### config.mk
export PLATFORM = asap7
export DESIGN_NAME = pb_code_loader
export DESIGN_NICKNAME = d
export VERILOG_FILES = /design/src/rtl/pb_code_loader.sv
export SDC_FILE = /design/constraint.sdc
export NUM_CORES = 1
export LEC_CHECK = 0
export BUFFER_PORTS_ARGS = -buffer_cell BUFx2_ASAP7_75t_R
export CORE_MARGIN = 1
export CORE_UTILIZATION = 55
export CORNER = TC
export DETAILED_ROUTE_END_ITERATION = 7
export GPL_ROUTABILITY_DRIVEN = 1
export HOLD_SLACK_MARGIN = 6.0
export PLACE_DENSITY = 0.84
export SYNTH_ARGS = -nofsm -noshare
export SYNTH_HDL_FRONTEND = slang
export SYNTH_SLANG_ARGS = --single-unit
### constraint.sdc
# times in ps, capacitances in fF
create_clock -name clk_i -period 360 [get_ports clk_i]
set_input_delay 108 -clock clk_i [delete_from_list [all_inputs] [get_ports clk_i]]
set_output_delay 108 -clock clk_i [all_outputs]
set_load 2 [all_outputs]
### src/rtl/pb_code_loader.sv
// ---------------------------------------------------------------------------
// pb_code_loader
//
// Writer side of the PicoBlaze (KCPSM3) program-RAM load port. A framed byte
// stream arrives over a valid/ready handshake. Each group of three bytes is
// packed into one 18-bit instruction and written to program RAM, starting at
// address 0. The processor is held in reset while a frame is being loaded.
//
// Frame: SYNC, CNT_HI, CNT_LO, N x {B2, B1, B0} [, CHK]
//   N           = {CNT_HI[1:0], CNT_LO} + 1   (1..1024)
//   instruction = {B2[1:0], B1, B0}
//
// Configuration macro:
//   PB_LOADER_CHECKSUM_EN - when defined, a CHK byte follows the last word. It
//                           must equal the 8-bit sum of CNT_HI, CNT_LO and every
//                           instruction byte. When undefined, no CHK byte is
//                           expected and no checksum logic is built.
//
// Ports:
//   clk_i               system clock (also drives the program-RAM LOAD_CLK)
//   reset_i             synchronous, active-high reset
//   in_data_i[7:0]      stream byte
//   in_valid_i          in_data_i is valid
//   in_ready_o          byte is accepted when in_valid_i && in_ready_o
//   load_address_o[9:0] program-RAM write address
//   load_instruction_o  program-RAM write data (18 bits)
//   load_we_o           program-RAM write enable, one-cycle pulse per word
//   pb_reset_o          holds the KCPSM3 in reset
//   busy_o              frame in progress
//   done_o              one-cycle pulse: frame loaded successfully
//   error_o             one-cycle pulse: frame aborted (timeout or checksum)
// ---------------------------------------------------------------------------
module pb_code_loader #(
    parameter logic [7:0] SYNC_BYTE      = 8'hA5,
    parameter int         TIMEOUT_CYCLES = 1000000
) (
    input  logic        clk_i,
    input  logic        reset_i,
    input  logic [7:0]  in_data_i,
    input  logic        in_valid_i,
    output logic        in_ready_o,
    output logic [9:0]  load_address_o,
    output logic [17:0] load_instruction_o,
    output logic        load_we_o,
    output logic        pb_reset_o,
    output logic        busy_o,
    output logic        done_o,
    output logic        error_o
);

    localparam int            TW       = (TIMEOUT_CYCLES > 1) ? $clog2(TIMEOUT_CYCLES) : 1;
    localparam logic [TW-1:0] TMO_LAST = TW'(TIMEOUT_CYCLES - 1);

    typedef enum logic [3:0] {
        S_IDLE,
        S_CNT_HI,
        S_CNT_LO,
        S_B2,
        S_B1,
        S_B0,
        S_WRITE,
        S_CHK,
        S_FIN
    } state_e;

    state_e        state_q, state_d;
    logic          ready_q, ready_d;
    logic [9:0]    addr_q, addr_d;
    logic [17:0]   instr_q, instr_d;
    logic          we_q, we_d;
    logic          pbrst_q, pbrst_d;
    logic          err_q, err_d;
    logic [9:0]    remain_q, remain_d;
    logic [1:0]    b2_q, b2_d;
    logic [7:0]    b1_q, b1_d;
    logic [TW-1:0] tmo_q, tmo_d;
`ifdef PB_LOADER_CHECKSUM_EN
    logic [7:0]    sum_q, sum_d;
`endif

    logic accept;
    logic byte_state;

    // Next-state and output logic. in_ready is registered, so it is computed
    // from the next state: it is low only while the next state is WRITE or FIN
    // (and during reset).
    always_comb begin
        state_d  = state_q;
        addr_d   = addr_q;
        instr_d  = instr_q;
        we_d     = 1'b0;
        pbrst_d  = pbrst_q;
        err_d    = 1'b0;
        remain_d = remain_q;
        b2_d     = b2_q;
        b1_d     = b1_q;
        tmo_d    = '0;
`ifdef PB_LOADER_CHECKSUM_EN
        sum_d    = sum_q;
`endif
        accept     = in_valid_i && ready_q;
        byte_state = (state_q != S_IDLE) && (state_q != S_WRITE) && (state_q != S_FIN);

        case (state_q)
            S_IDLE: begin
                if (accept && (in_data_i == SYNC_BYTE)) begin
                    state_d = S_CNT_HI;
                    pbrst_d = 1'b1;
                    addr_d  = 10'd0;
`ifdef PB_LOADER_CHECKSUM_EN
                    sum_d   = 8'h00;
`endif
                end
            end
            S_CNT_HI: begin
                if (accept) begin
                    remain_d[9:8] = in_data_i[1:0];
                    state_d       = S_CNT_LO;
                end
            end
            S_CNT_LO: begin
                if (accept) begin
                    remain_d[7:0] = in_data_i;
                    state_d       = S_B2;
                end
            end
            S_B2: begin
                if (accept) begin
                    b2_d    = in_data_i[1:0];
                    state_d = S_B1;
                end
            end
            S_B1: begin
                if (accept) begin
                    b1_d    = in_data_i;
                    state_d = S_B0;
                end
            end
            S_B0: begin
                if (accept) begin
                    instr_d = {b2_q, b1_q, in_data_i};
                    we_d    = 1'b1;
                    state_d = S_WRITE;
                end
            end
            // remain counts the words still to come after the one being written
            S_WRITE: begin
                addr_d = addr_q + 10'd1;
                if (remain_q == 10'd0) begin
`ifdef PB_LOADER_CHECKSUM_EN
                    state_d = S_CHK;
`else
                    state_d = S_FIN;
`endif
                end else begin
                    remain_d = remain_q - 10'd1;
                    state_d  = S_B2;
                end
            end
`ifdef PB_LOADER_CHECKSUM_EN
            // A bad checksum leaves the processor in reset: RAM is partly overwritten
            S_CHK: begin
                if (accept) begin
                    if (in_data_i == sum_q) begin
                        state_d = S_FIN;
                    end else begin
                        err_d   = 1'b1;
                        state_d = S_IDLE;
                    end
                end
            end
`endif
            S_FIN: begin
                pbrst_d = 1'b0;
                state_d = S_IDLE;
            end
            default: state_d = S_IDLE;
        endcase

`ifdef PB_LOADER_CHECKSUM_EN
        if (accept && (state_q inside {S_CNT_HI, S_CNT_LO, S_B2, S_B1, S_B0})) begin
            sum_d = sum_q + in_data_i;
        end
`endif

        // Inter-byte watchdog; pb_reset is deliberately left asserted on abort
        if (byte_state && !accept) begin
            if (tmo_q == TMO_LAST) begin
                err_d   = 1'b1;
                state_d = S_IDLE;
            end else begin
                tmo_d = tmo_q + TW'(1);
            end
        end

        ready_d = (state_d != S_WRITE) && (state_d != S_FIN);
    end

    // State and output registers with synchronous reset. Words already written
    // to program RAM are not affected by a reset.
    always_ff @(posedge clk_i) begin
        if (reset_i) begin
            state_q  <= S_IDLE;
            ready_q  <= 1'b0;
            addr_q   <= 10'd0;
            instr_q  <= 18'd0;
            we_q     <= 1'b0;
            pbrst_q  <= 1'b0;
            err_q    <= 1'b0;
            remain_q <= 10'd0;
            b2_q     <= 2'd0;
            b1_q     <= 8'd0;
            tmo_q    <= '0;
`ifdef PB_LOADER_CHECKSUM_EN
            sum_q    <= 8'h00;
`endif
        end else begin
            state_q  <= state_d;
            ready_q  <= ready_d;
            addr_q   <= addr_d;
            instr_q  <= instr_d;
            we_q     <= we_d;
            pbrst_q  <= pbrst_d;
            err_q    <= err_d;
            remain_q <= remain_d;
            b2_q     <= b2_d;
            b1_q     <= b1_d;
            tmo_q    <= tmo_d;
`ifdef PB_LOADER_CHECKSUM_EN
            sum_q    <= sum_d;
`endif
        end
    end

    assign in_ready_o         = ready_q;
    assign load_address_o     = addr_q;
    assign load_instruction_o = instr_q;
    assign load_we_o          = we_q;
    assign pb_reset_o         = pbrst_q;
    assign busy_o             = (state_q != S_IDLE);
    assign done_o             = (state_q == S_FIN);
    assign error_o            = err_q;

endmodule

* After elaboration in Yosys (flattened, before gate mapping)
Index checks and enable logic that the tools add are counted.
** Storage, ports and cells
- Logic and storage cells :: 79
- Register bits :: 76
- Output and inout bits :: 34
** Operators by class
- Add/sub/neg operators :: 3
- Mux-type cells :: 21
- Reductions and logical operators :: 24
- Bitwise operators :: 2
- Equality and inequality tests :: 17
** Operators with widths (number)
- 4-bit 2-to-1 mux :: 9
- 4-bit one-hot mux with 7 select lines :: 1
- 20-bit by 1-bit adder with 20-bit output, second input constant :: 1
- 20-bit equality test, second input constant :: 1
- 10-bit 2-to-1 mux :: 2
- 10-bit one-hot mux with 2 select lines :: 1
- 8-bit one-hot mux with 2 select lines :: 1
- 4-bit by 3-bit equality test with 1-bit output, second input constant :: 3
- 10-bit by 1-bit adder with 10-bit output, second input constant :: 1
- 10-bit zero test :: 1
- 2-bit AND reduction :: 5
- 10-bit by 1-bit subtractor with 10-bit output, second input constant :: 1
- 4-bit by 2-bit equality test with 1-bit output, second input constant :: 2
- 8-bit equality test, second input constant :: 1
- 8-bit 2-to-1 mux :: 1
- 2-bit inequality test, second input constant :: 4
- 4-bit by 3-bit inequality test with 1-bit output, second input constant :: 2
- 4-bit inequality test, second input constant :: 2
- 2-bit nonzero test :: 4
- 1-bit logical AND :: 6
- 3-bit AND reduction :: 2
- 4-bit by 1-bit equality test with 1-bit output, second input constant :: 1
- 4-bit equality test, second input constant :: 1
- 4-bit zero test :: 1
- other kinds (9) :: 13

* Logic depth before layout (Yosys ltp)
Gate-level depths: netlist of the first run.
- Depth after elaboration :: 8
- Mapped depth :: 8
- Mapped depth without buffers :: 5

* Worst setup path before layout of the first run
OpenSTA, ideal clock, no wires.
- Path type :: register to register
- Start :: reg tmo_q[0]
- End :: reg tmo_q[17]
- Path slack :: 48.0 ps
- Cell stages (with the launch flop) :: 7
- Library setup time :: 14.3 ps
- Path buffers :: 1
- Data arrival time :: 297.7 ps
- Path through :: DFFHQNx1 > OR5x1 > OR4x1 > BUFx6f > OR5x1 > XOR2x2 > AND2x4
** On the way
- Word-level cells in the longest chain between the ends :: 2
** Ends and longest elaborated chain
- from (decl) :: RTL line 76 : logic [TW-1:0] tmo_q, tmo_d;
- from (signal assigned) :: RTL line 228 : tmo_q <= tmo_d;
- parallel branches: the longest is 2 deep, another holds 20-bit by 1-bit adder with 20-bit output
Parallel ways; which one is timed is not known.
A chain may end at the register's enable or synchronous reset.

* Worst setup path in the final report of the first run
- Start :: reg state_q[0]
- End :: out done_o
** On the way
- Word-level cells in the longest chain between the ends :: 1
** Ends and longest elaborated chain
- from (decl) :: RTL line 66 : state_e state_q, state_d;
- from (signal assigned) :: RTL line 218 : state_q <= state_d;
- 4-bit equality test :: RTL line 241 : assign done_o = (state_q == S_FIN);
- to (decl) :: RTL line 47 : output logic done_o,
No other way between the ends.

==> results of run 1 <==
-- stage by stage --
step	total power, W	area (um2)	util	hold WS [ps]
floorplan	0.000267	52.9	-	63.5
global placement	0.000272	57.5	0.605	65.5
detailed placement	0.000272	57.5	0.605	66.2
CTS	0.000404	58.9	0.620	61.7
global route	0.000413	59.4	0.625	59.6
finish	0.000404	59.4	0.625	62.8
-- worst paths after layout --
| kind | start | to | depth (start not counted) | slack, ps |
|---|---|---|---|---|
| setup / recovery | state_q[0]$_SDFF_PP0_ | done_o | 3 | 19 |
| hold reg to reg | tmo_q[4]$_SDFF_PP0_ | tmo_q[4]$_SDFF_PP0_ | 2 | 66 |
| hold / removal | reset_i | load_address_o[2]$_SDFFE_PP0P_ | 2 | 63 |
| setup reg to reg | tmo_q[0]$_SDFF_PP0_ | tmo_q[17]$_SDFF_PP0_ | 5 | 42 |
-- layer usage --
metal  wire length (um)  global-route usage  vias up
M5                   37              0.0337        0
M3                  469               0.168      186
M6                    0                   0        0
M1                    -                   -     1544
M7                    0                   0        -
M4                   82              0.0279       39
M2                  381               0.205     2068
-- kinds of logic (layout without fill, tap and decap cells) --
family	count (synthesis)	count (layout)	synth area share
XOR/XNOR	5	5	0.0152
AO/OA/AOI/OAI	93	93	0.193
buffers and inverters	76	131	0.0766
flip-flops	76	76	0.419
AND/OR/NAND/NOR	169	169	0.296
-- final cells by class --
| type | count | share of cell area |
|---|---|---|
| clock buffer | 13 | 0.0204 |
| multi-input combinational | 267 | 0.450 |
| sequential | 76 | 0.374 |
| clock inverter | 3 | 0.00368 |
| timing repair buffer | 59 | 0.0761 |
| tap | 72 | 0.0354 |
| inverter | 56 | 0.0413 |
-- state kept, by name, summed over array words and instances, names as in the netlist --
name / cells
b2_q: 2
load_address_o: 10
load_instruction_o: 18
load_we_o: 1
error_o: 1
state_q: 4
b1_q: 8
in_ready_o: 1
tmo_q: 20
remain_q: 10
pb_reset_o: 1
-- synth_stat cells, types with 3 or more instances --
master | instances | area [um2]
AND4x1 | 10 | 1.02
XNOR2x2 | 3 | 0.481
DFFHQNx1 | 76 | 22.2
OR2x2 | 12 | 1.05
OA21x2 | 8 | 0.816
AOI21x1 | 6 | 0.700
OR5x1 | 4 | 0.467
OAI21x1 | 11 | 1.28
AO32x1 | 8 | 0.933
NOR3x1 | 4 | 0.642
OA211x2 | 33 | 3.85
OR4x1 | 6 | 0.612
INVx1 | 56 | 2.45
AND3x1 | 32 | 2.80
NOR2x1 | 13 | 1.14
NAND2x1 | 41 | 3.59
AND2x2 | 17 | 1.49
AO21x1 | 23 | 2.01
OR3x1 | 25 | 2.19
BUFx2 | 16 | 1.17
-- worst max-delay path: stages, from the launching register on --
cell and delay, ps:
DFFHQNx2 69, AND3x1 43, AND2x2 31, BUFx2 23
-- report_power, final --
group | switching (W) | total (W) | internal, W | leakage, nW
sequential | 0.000000139 | 0.000248 | 0.000247 | 16.7
combinational | 0.00000809 | 0.0000128 | 0.00000465 | 41.1
clock | 0.0000868 | 0.000144 | 0.0000570 | 1.59
total | 0.0000950 | 0.000404 | 0.000309 | 59.3
-- what timing repair did --
| action | CTS | global route |
|---|---|---|
| setup buffers | 0 | 5 |
| gates resized for setup | 0 | 1 |
| hold buffers | 0 | 0 |
| setup endpoints to repair | 0 | 1 |
==> impl_metrics.env, run 1 <==
export IMPL_status="complete, no violations"
export IMPL_area_delta_synth_final_pct=12.2
export IMPL_cellPowerDensity_mw_per_mm2=6810
export IMPL_grt_total_usage=0.0885
export IMPL_hold_violations=0
export IMPL_insertion_delay_ps=66
export IMPL_drc_errors=0
export IMPL_cp_start_kind="flop"
export IMPL_nets=480
export IMPL_dr_pass1_iters=4
export IMPL_dpl_worst_slack_ps=37.8
export IMPL_regArea_um2=22.2
export IMPL_cts_buffer_depth=2
export IMPL_worst_pin_slew_ps=138
export IMPL_ys_ff_latch=76
export IMPL_diodes=0
export IMPL_fin_crit_ps=341
export IMPL_cts_sinks=76
export IMPL_io_pins=45
export IMPL_crit_required_ps=252
export IMPL_path_class="flop to output port"
export IMPL_yosysUniqueCellTypes=30
export IMPL_gr_total_overflow=0
export IMPL_dp_cells=525
export IMPL_grt_pass1_wl_um=1600
export IMPL_worstSetupEndpointType="output port"
export IMPL_dieHeight_um=11.8
export IMPL_fillers=515
export IMPL_dieArea_um2=139
export IMPL_slew_limit_headroom=0.568
export IMPL_cts_root_buf="BUFx2"
export IMPL_setup_tns_ps=0
export IMPL_rows=36
export IMPL_crit_fanout=5
export IMPL_ir_worst_vdd_mv=2.55
export IMPL_syn_inst=419
export IMPL_slew_violations=0
export IMPL_die_width_um=11.8
export IMPL_synth_nets=430
export IMPL_dp_final_hpwl_um=710
export IMPL_core_um2=95.0
export IMPL_routed_wl_um=971
export IMPL_cts_clk_slew_worst_paths_ps=38
export IMPL_async_reset_ff_frac=0
export IMPL_finalNonFillerCells=546
export IMPL_cp_arrival_ps=233
export IMPL_grt_max_degree=30
export IMPL_finalSetupViolations=0
export IMPL_drt_iter0_drc=111
export IMPL_avgSynthCellArea_um2=0.126
export IMPL_via_count=3837
export IMPL_cts_tree="done"
export IMPL_wl_per_cell_um=1.78
export IMPL_clock_fmax_ghz=2.94
export IMPL_cts_made_buffers=9
export IMPL_start_util=0.557
export IMPL_grt_setup_unrepaired="false"
export IMPL_drive_above_1_share=0.323
export IMPL_fin_crit_sh=0.946
export IMPL_syn_cell_area_um2=52.9
export IMPL_maxCapViolCount=0
export IMPL_hp_class="primary input to flop"
export IMPL_vias_per_cell=7.03
export IMPL_portBuffers=44
export IMPL_antenna_left=0
export IMPL_synth_warnings=1
export IMPL_leakage_nw=59.3
export IMPL_timing_final_ws_setup_ps=19.5
export IMPL_grt_pass1_vias=3578
export IMPL_fin_skew_ps=6.10
export IMPL_multi_input_area_um2=26.7
export IMPL_gp_congestion=0.532
export IMPL_seq_area_frac_synth=0.419
export IMPL_ys_flop_type="DFFHQNx1"
export IMPL_final_cell_mix="75 x DFFHQNx1, 56 x INVx1, 55 x BUFx2"
export IMPL_final_common_cell="DFFHQNx1"
export IMPL_ctsHtreeMaxLevel=3
Power figures use the tool's default switching activity.
==> run 2: changes to the inputs <==
--- a/config.mk
+++ b/config.mk
@@ -6,13 +6,13 @@
 export NUM_CORES = 1
 export LEC_CHECK = 0
 export BUFFER_PORTS_ARGS = -buffer_cell BUFx2_ASAP7_75t_R
-export CORE_MARGIN = 1
-export CORE_UTILIZATION = 55
+export CORE_MARGIN = 2.5
+export CORE_UTILIZATION = 58
 export CORNER = TC
 export DETAILED_ROUTE_END_ITERATION = 7
 export GPL_ROUTABILITY_DRIVEN = 1
 export HOLD_SLACK_MARGIN = 6.0
-export PLACE_DENSITY = 0.84
+export PLACE_DENSITY = 0.88
 export SYNTH_ARGS = -nofsm -noshare
 export SYNTH_HDL_FRONTEND = slang
 export SYNTH_SLANG_ARGS = --single-unit
==> impl_metrics.env, run 2 (synthesized netlist as in run 1, its figures left out) <==
export IMPL_dr_pass1_iters=4
export IMPL_dieArea_um2=212
export IMPL_rows=34
export IMPL_maxCapViolCount=0
export IMPL_fin_skew_ps=6.30
export IMPL_io_pins=45
export IMPL_path_class="flop to output port"
export IMPL_p_int_w=0.000318
export IMPL_worstSetupEndpointType="output port"
export IMPL_diodes=0
export IMPL_place_area_um2=57.4
export IMPL_grt_pass1_wl_um=1630
export IMPL_fin_crit_ps=347
export IMPL_top_register="tmo_q"
export IMPL_drt_iter0_drc=124
export IMPL_crit_required_ps=252
export IMPL_worst_pin_slew_ps=142
export IMPL_cts_sinks=76
export IMPL_grt_total_usage=0.0589
export IMPL_status="complete, no violations"
export IMPL_drive_above_1_share=0.318
export IMPL_m3_length_um=509
export IMPL_largest_register_ffs=20
export IMPL_vias_per_cell=7.07
export IMPL_grt_pass1_vias=3508
export IMPL_nets=477
export IMPL_wl_m4_um=102
export IMPL_design_area_um2=59.2
export IMPL_gp_congestion=0.538
export IMPL_cp_start_kind="flop"
export IMPL_whs_ps=63.0
export IMPL_dp_cells=521
export IMPL_area_delta_synth_final_pct=11.9
export IMPL_portBuffers=44
export IMPL_fin_crit_sh=0.963
export IMPL_setup_tns_ps=0
export IMPL_dp_final_hpwl_um=794
export IMPL_pwr_share_clk=0.369
export IMPL_drc_errors=0
export IMPL_dieHeight_um=14.5
export IMPL_power_switching_w=0.0000949
export IMPL_finalNonFillerCells=539
export IMPL_m2_length_um=377
export IMPL_slew_violations=0
export IMPL_finalSetupViolations=0
export IMPL_grt_setup_unrepaired="false"
export IMPL_swShare=0.230
export IMPL_cts_made_buffers=9
export IMPL_power_frac_seq=0.600
export IMPL_slew_limit_headroom=0.555
export IMPL_start_util=0.606
export IMPL_clock_fmax_ghz=2.88
export IMPL_hold_violations=0
export IMPL_cts_clk_slew_worst_paths_ps=37
export IMPL_routed_wl_um=1040
export IMPL_final_cell_mix="76 x DFFHQNx1, 56 x INVx1, 53 x BUFx2"
export IMPL_core_um2=87.2
export IMPL_antenna_left=0
export IMPL_cp_arrival_ps=239
export IMPL_cts_tree="done"
export IMPL_p_comb_frac=0.031
export IMPL_final_common_cell="DFFHQNx1"
export IMPL_leakage_nw=59.1
export IMPL_p_total_w=0.000413
export IMPL_die_width_um=14.5
export IMPL_gr_total_overflow=0
export IMPL_crit_fanout=6
export IMPL_ir_worst_vdd_mv=2.04
export IMPL_wl_per_cell_um=1.92
export IMPL_insertion_delay_ps=65
export IMPL_via_count=3809
export IMPL_cellPowerDensity_mw_per_mm2=6970
export IMPL_grt_max_degree=41
export IMPL_cts_root_buf="BUFx2"
export IMPL_cts_buffer_depth=2
export IMPL_ctsHtreeMaxLevel=3
export IMPL_hp_class="primary input to flop"
run 2: cell types whose count changed in the layout (fill, tap and decap cells not counted), sizes merged:
cell,before,now
BUF,72,70
INV,59,58
run 2: worst paths after layout:
path / end / slack (ps) / start / cells past startpoint
worst max register to register: tmo_q[18]$_SDFF_PP0_ / 45 / tmo_q[0]$_SDFF_PP0_ / 5
worst max-delay path: done_o / 13 / state_q[1]$_SDFF_PP0_ / 3
worst min-delay path: error_o$_SDFF_PP0_ / 63 / reset_i / 2
worst min register to register: tmo_q[4]$_SDFF_PP0_ / 65 / tmo_q[4]$_SDFF_PP0_ / 2
run 2: worst max-delay path, stage by stage, from the launching register on:
cell,delay [ps]
DFFHQNx1,77
AND3x2,47
AND2x2,27
BUFx2,22
run 2: power groups by stage:
stage               clock network, W  registers, W   logic (W)
global route                0.000161      0.000247   0.0000133
floorplan                          0      0.000259  0.00000788
global placement                   0      0.000259   0.0000125
CTS                         0.000152      0.000248   0.0000127
detailed placement                 0      0.000259   0.0000126
finish                      0.000152      0.000248   0.0000127
run 2: repair_timing:
action / CTS / global route
gates resized for setup: 0 / 1
setup buffers: 0 / 2
endpoints found under the setup margin: 0 / 1
hold buffers: 0 / 0
run 2: stage by stage:
stage | utilization | setup slack, ps
floorplan | - | 48.0
global placement | 0.658 | 43.9
detailed placement | 0.658 | 39.8
CTS | 0.676 | 4.16
global route | 0.678 | 0.999
finish | 0.678 | 13.3
run 2: cell type report:
class | count | area [um2]
well taps | 68 | 1.98
clock inverters | 2 | 0.146
clock buffers | 14 | 1.41
fillers | 463 | 28.1
repair buffers | 56 | 4.32
inverters | 56 | 2.45
multi-input cells | 267 | 26.7
flip-flops and latches | 76 | 22.2
run 2: metal layers:
layer / GRT usage / vias to the layer above / part of all wire
M1: - / 1538 / -
M2: 0.125 / 2024 / 0.36
M3: 0.115 / 207 / 0.49
M4: 0.0216 / 40 / 0.099
M5: 0.0250 / 0 / 0.044
M6: 0 / 0 / 0
M7: 0 / - / 0
==> run 3: changes to the inputs <==
--- a/config.mk
+++ b/config.mk
@@ -5,7 +5,7 @@
 export SDC_FILE = /design/constraint.sdc
 export NUM_CORES = 1
 export LEC_CHECK = 0
-export BUFFER_PORTS_ARGS = -buffer_cell BUFx2_ASAP7_75t_R
+export BUFFER_PORTS_ARGS = -buffer_cell BUFx3_ASAP7_75t_R
 export CORE_MARGIN = 2.5
 export CORE_UTILIZATION = 58
 export CORNER = TC
==> constraint.sdc (replaced) <==
# times in ps, capacitances in fF
create_clock -name clk_i -period 320 [get_ports clk_i]
set_input_delay 96 -clock clk_i [delete_from_list [all_inputs] [get_ports clk_i]]
set_output_delay 96 -clock clk_i [all_outputs]
set_load 2 [all_outputs]
==> impl_metrics.env, run 3 (synthesized netlist as in run 1, its figures left out) <==
export IMPL_cts_sinks=76
export IMPL_wl_per_cell_um=1.92
export IMPL_hold_start="reset_i"
export IMPL_path_class="flop to output port"
export IMPL_cts_made_buffers=9
export IMPL_grt_pass1_vias=3569
export IMPL_r2r_slack_ps=10
export IMPL_final_common_cell="DFFHQNx1"
export IMPL_finalSetupViolations=0
export IMPL_cts_clk_slew_worst_paths_ps=39
export IMPL_maxCapViolCount=0
export IMPL_insertion_delay_ps=66
export IMPL_grt_pass1_wl_um=1700
export IMPL_dr_pass1_iters=4
export IMPL_worst_pin_slew_ps=94.5
export IMPL_slew_violations=0
export IMPL_io_pins=45
export IMPL_slew_limit_headroom=0.705
export IMPL_diodes=0
export IMPL_dieHeight_um=14.5
export IMPL_final_util=0.705
export IMPL_cp_arrival_ps=216
export IMPL_cts_tree="done"
export IMPL_rows=34
export IMPL_ir_worst_vdd_mv=3.63
export IMPL_clock_fmax_ghz=3.20
export IMPL_ctsHtreeMaxLevel=3
export IMPL_fin_crit_ps=312
export IMPL_cts_root_buf="BUFx2"
export IMPL_nets=488
export IMPL_via_count=3945
export IMPL_place_area_um2=58.7
export IMPL_die_width_um=14.5
export IMPL_timing_rr_end="tmo_q[18]$_SDFF_PP0_"
export IMPL_worstHoldPathCells=3
export IMPL_area_delta_synth_final_pct=16.3
export IMPL_design_area_um2=61.5
export IMPL_largest_register_ffs=20
export IMPL_hp_class="primary input to flop"
export IMPL_fin_crit_sh=0.976
export IMPL_drc_errors=0
export IMPL_crit_fanout=5
export IMPL_hold_violations=0
export IMPL_cts_buffer_depth=2
export IMPL_finalNonFillerCells=550
export IMPL_hold_end="in_ready_o$_SDFF_PP0_"
export IMPL_dieArea_um2=212
export IMPL_p_total_w=0.000521
export IMPL_drive_above_1_share=0.338
export IMPL_routed_wl_um=1060
export IMPL_vias_per_cell=7.17
export IMPL_r2r_start="tmo_q[2]$_SDFF_PP0_"
export IMPL_gr_total_overflow=0
export IMPL_dp_final_hpwl_um=800
export IMPL_gp_congestion=0.534
export IMPL_timing_final_ws_setup_ps=7.82
export IMPL_grt_total_usage=0.0609
export IMPL_fin_skew_ps=6.28
export IMPL_dpl_worst_slack_ps=16.0
export IMPL_cellPowerDensity_mw_per_mm2=8460
export IMPL_status="complete, no violations"
export IMPL_cp_start_kind="flop"
export IMPL_drt_iter0_drc=153
export IMPL_rr_worst_depth=5
export IMPL_leakage_nw=65.5
export IMPL_worstSetupEndpointType="output port"
export IMPL_core_um2=87.2
export IMPL_portBuffers=44
export IMPL_final_cell_mix="75 x DFFHQNx1, 65 x BUFx3, 55 x INVx1"
export IMPL_start_util=0.606
export IMPL_dp_cells=528
export IMPL_crit_required_ps=224
export IMPL_top_register="tmo_q"
export IMPL_grt_max_degree=35
export IMPL_antenna_left=0
==> run 3: cell count changes in the layout (fill, tap and decap cells not counted), sizes merged <==
cell  delta
BUF     +11
==> run 3: how the worst max path moves through the flow <==
stage                                      from               endpoint  slack, ps  cells past startpoint
after floorplan             tmo_q[0]$_SDFF_PP0_   tmo_q[17]$_SDFF_PP0_          8                      6
after global placement             in_data_i[1]  state_q[0]$_SDFF_PP0_         20                      6
after detailed placement           in_data_i[1]  state_q[0]$_SDFF_PP0_         16                      6
after CTS                 state_q[3]$_SDFF_PP0_                 done_o          2                      4
after global routing      state_q[1]$_SDFF_PP0_                 done_o       -0.4                      3
final                     state_q[0]$_SDFF_PP0_                 done_o          8                      3
==> run 3: area by class of cell <==
class	instances	area, um2
clock buffers	14	2.06
clock inverters	2	0.175
fillers	429	25.7
inverters	56	2.46
multi-input cells	267	26.7
flip-flops and latches	76	22.2
well taps	68	1.98
repair buffers	67	5.98
==> run 3: what timing repair did <==
action                                  4_1_cts  5_1_grt
hold buffers                                  0        0
endpoints found under the setup margin        2        1
gates resized for setup                       2        2
setup buffers                                 3        3
==> run 3: layer usage <==
metal | up-vias | track usage | routed length [um]
M4 | 35 | 0.0259 | 109
M7 | - | 0 | 0
M2 | 2111 | 0.132 | 391
M1 | 1560 | - | -
M5 | 0 | 0.0180 | 38
M3 | 239 | 0.119 | 516
M6 | 0 | 0 | 0
==> run 3: worst max-delay path, cell delays in order, from the launching register on <==
cell and delay, ps:
DFFHQNx2 65, AND3x2 39, AND2x2 28, BUFx6f 18
==> run 3: where the power goes <==
group / internal (W) / switching, W / leakage, nW
registers: 0.000278 / 0.000000165 / 16.7
clock network: 0.000125 / 0.000102 / 3.00
logic: 0.00000609 / 0.00000922 / 45.8
total: 0.000409 / 0.000111 / 65.5
==> run 3: stage by stage <==
step | hold slack (ps) | TNS [ps]
2_1_floorplan | 63.5 | 0
3_3_place_gp | 65.2 | 0
3_5_place_dp | 68.3 | 0
4_1_cts | 48.7 | 0
5_1_grt | 46.7 | -0.433
6_report | 50.5 | 0
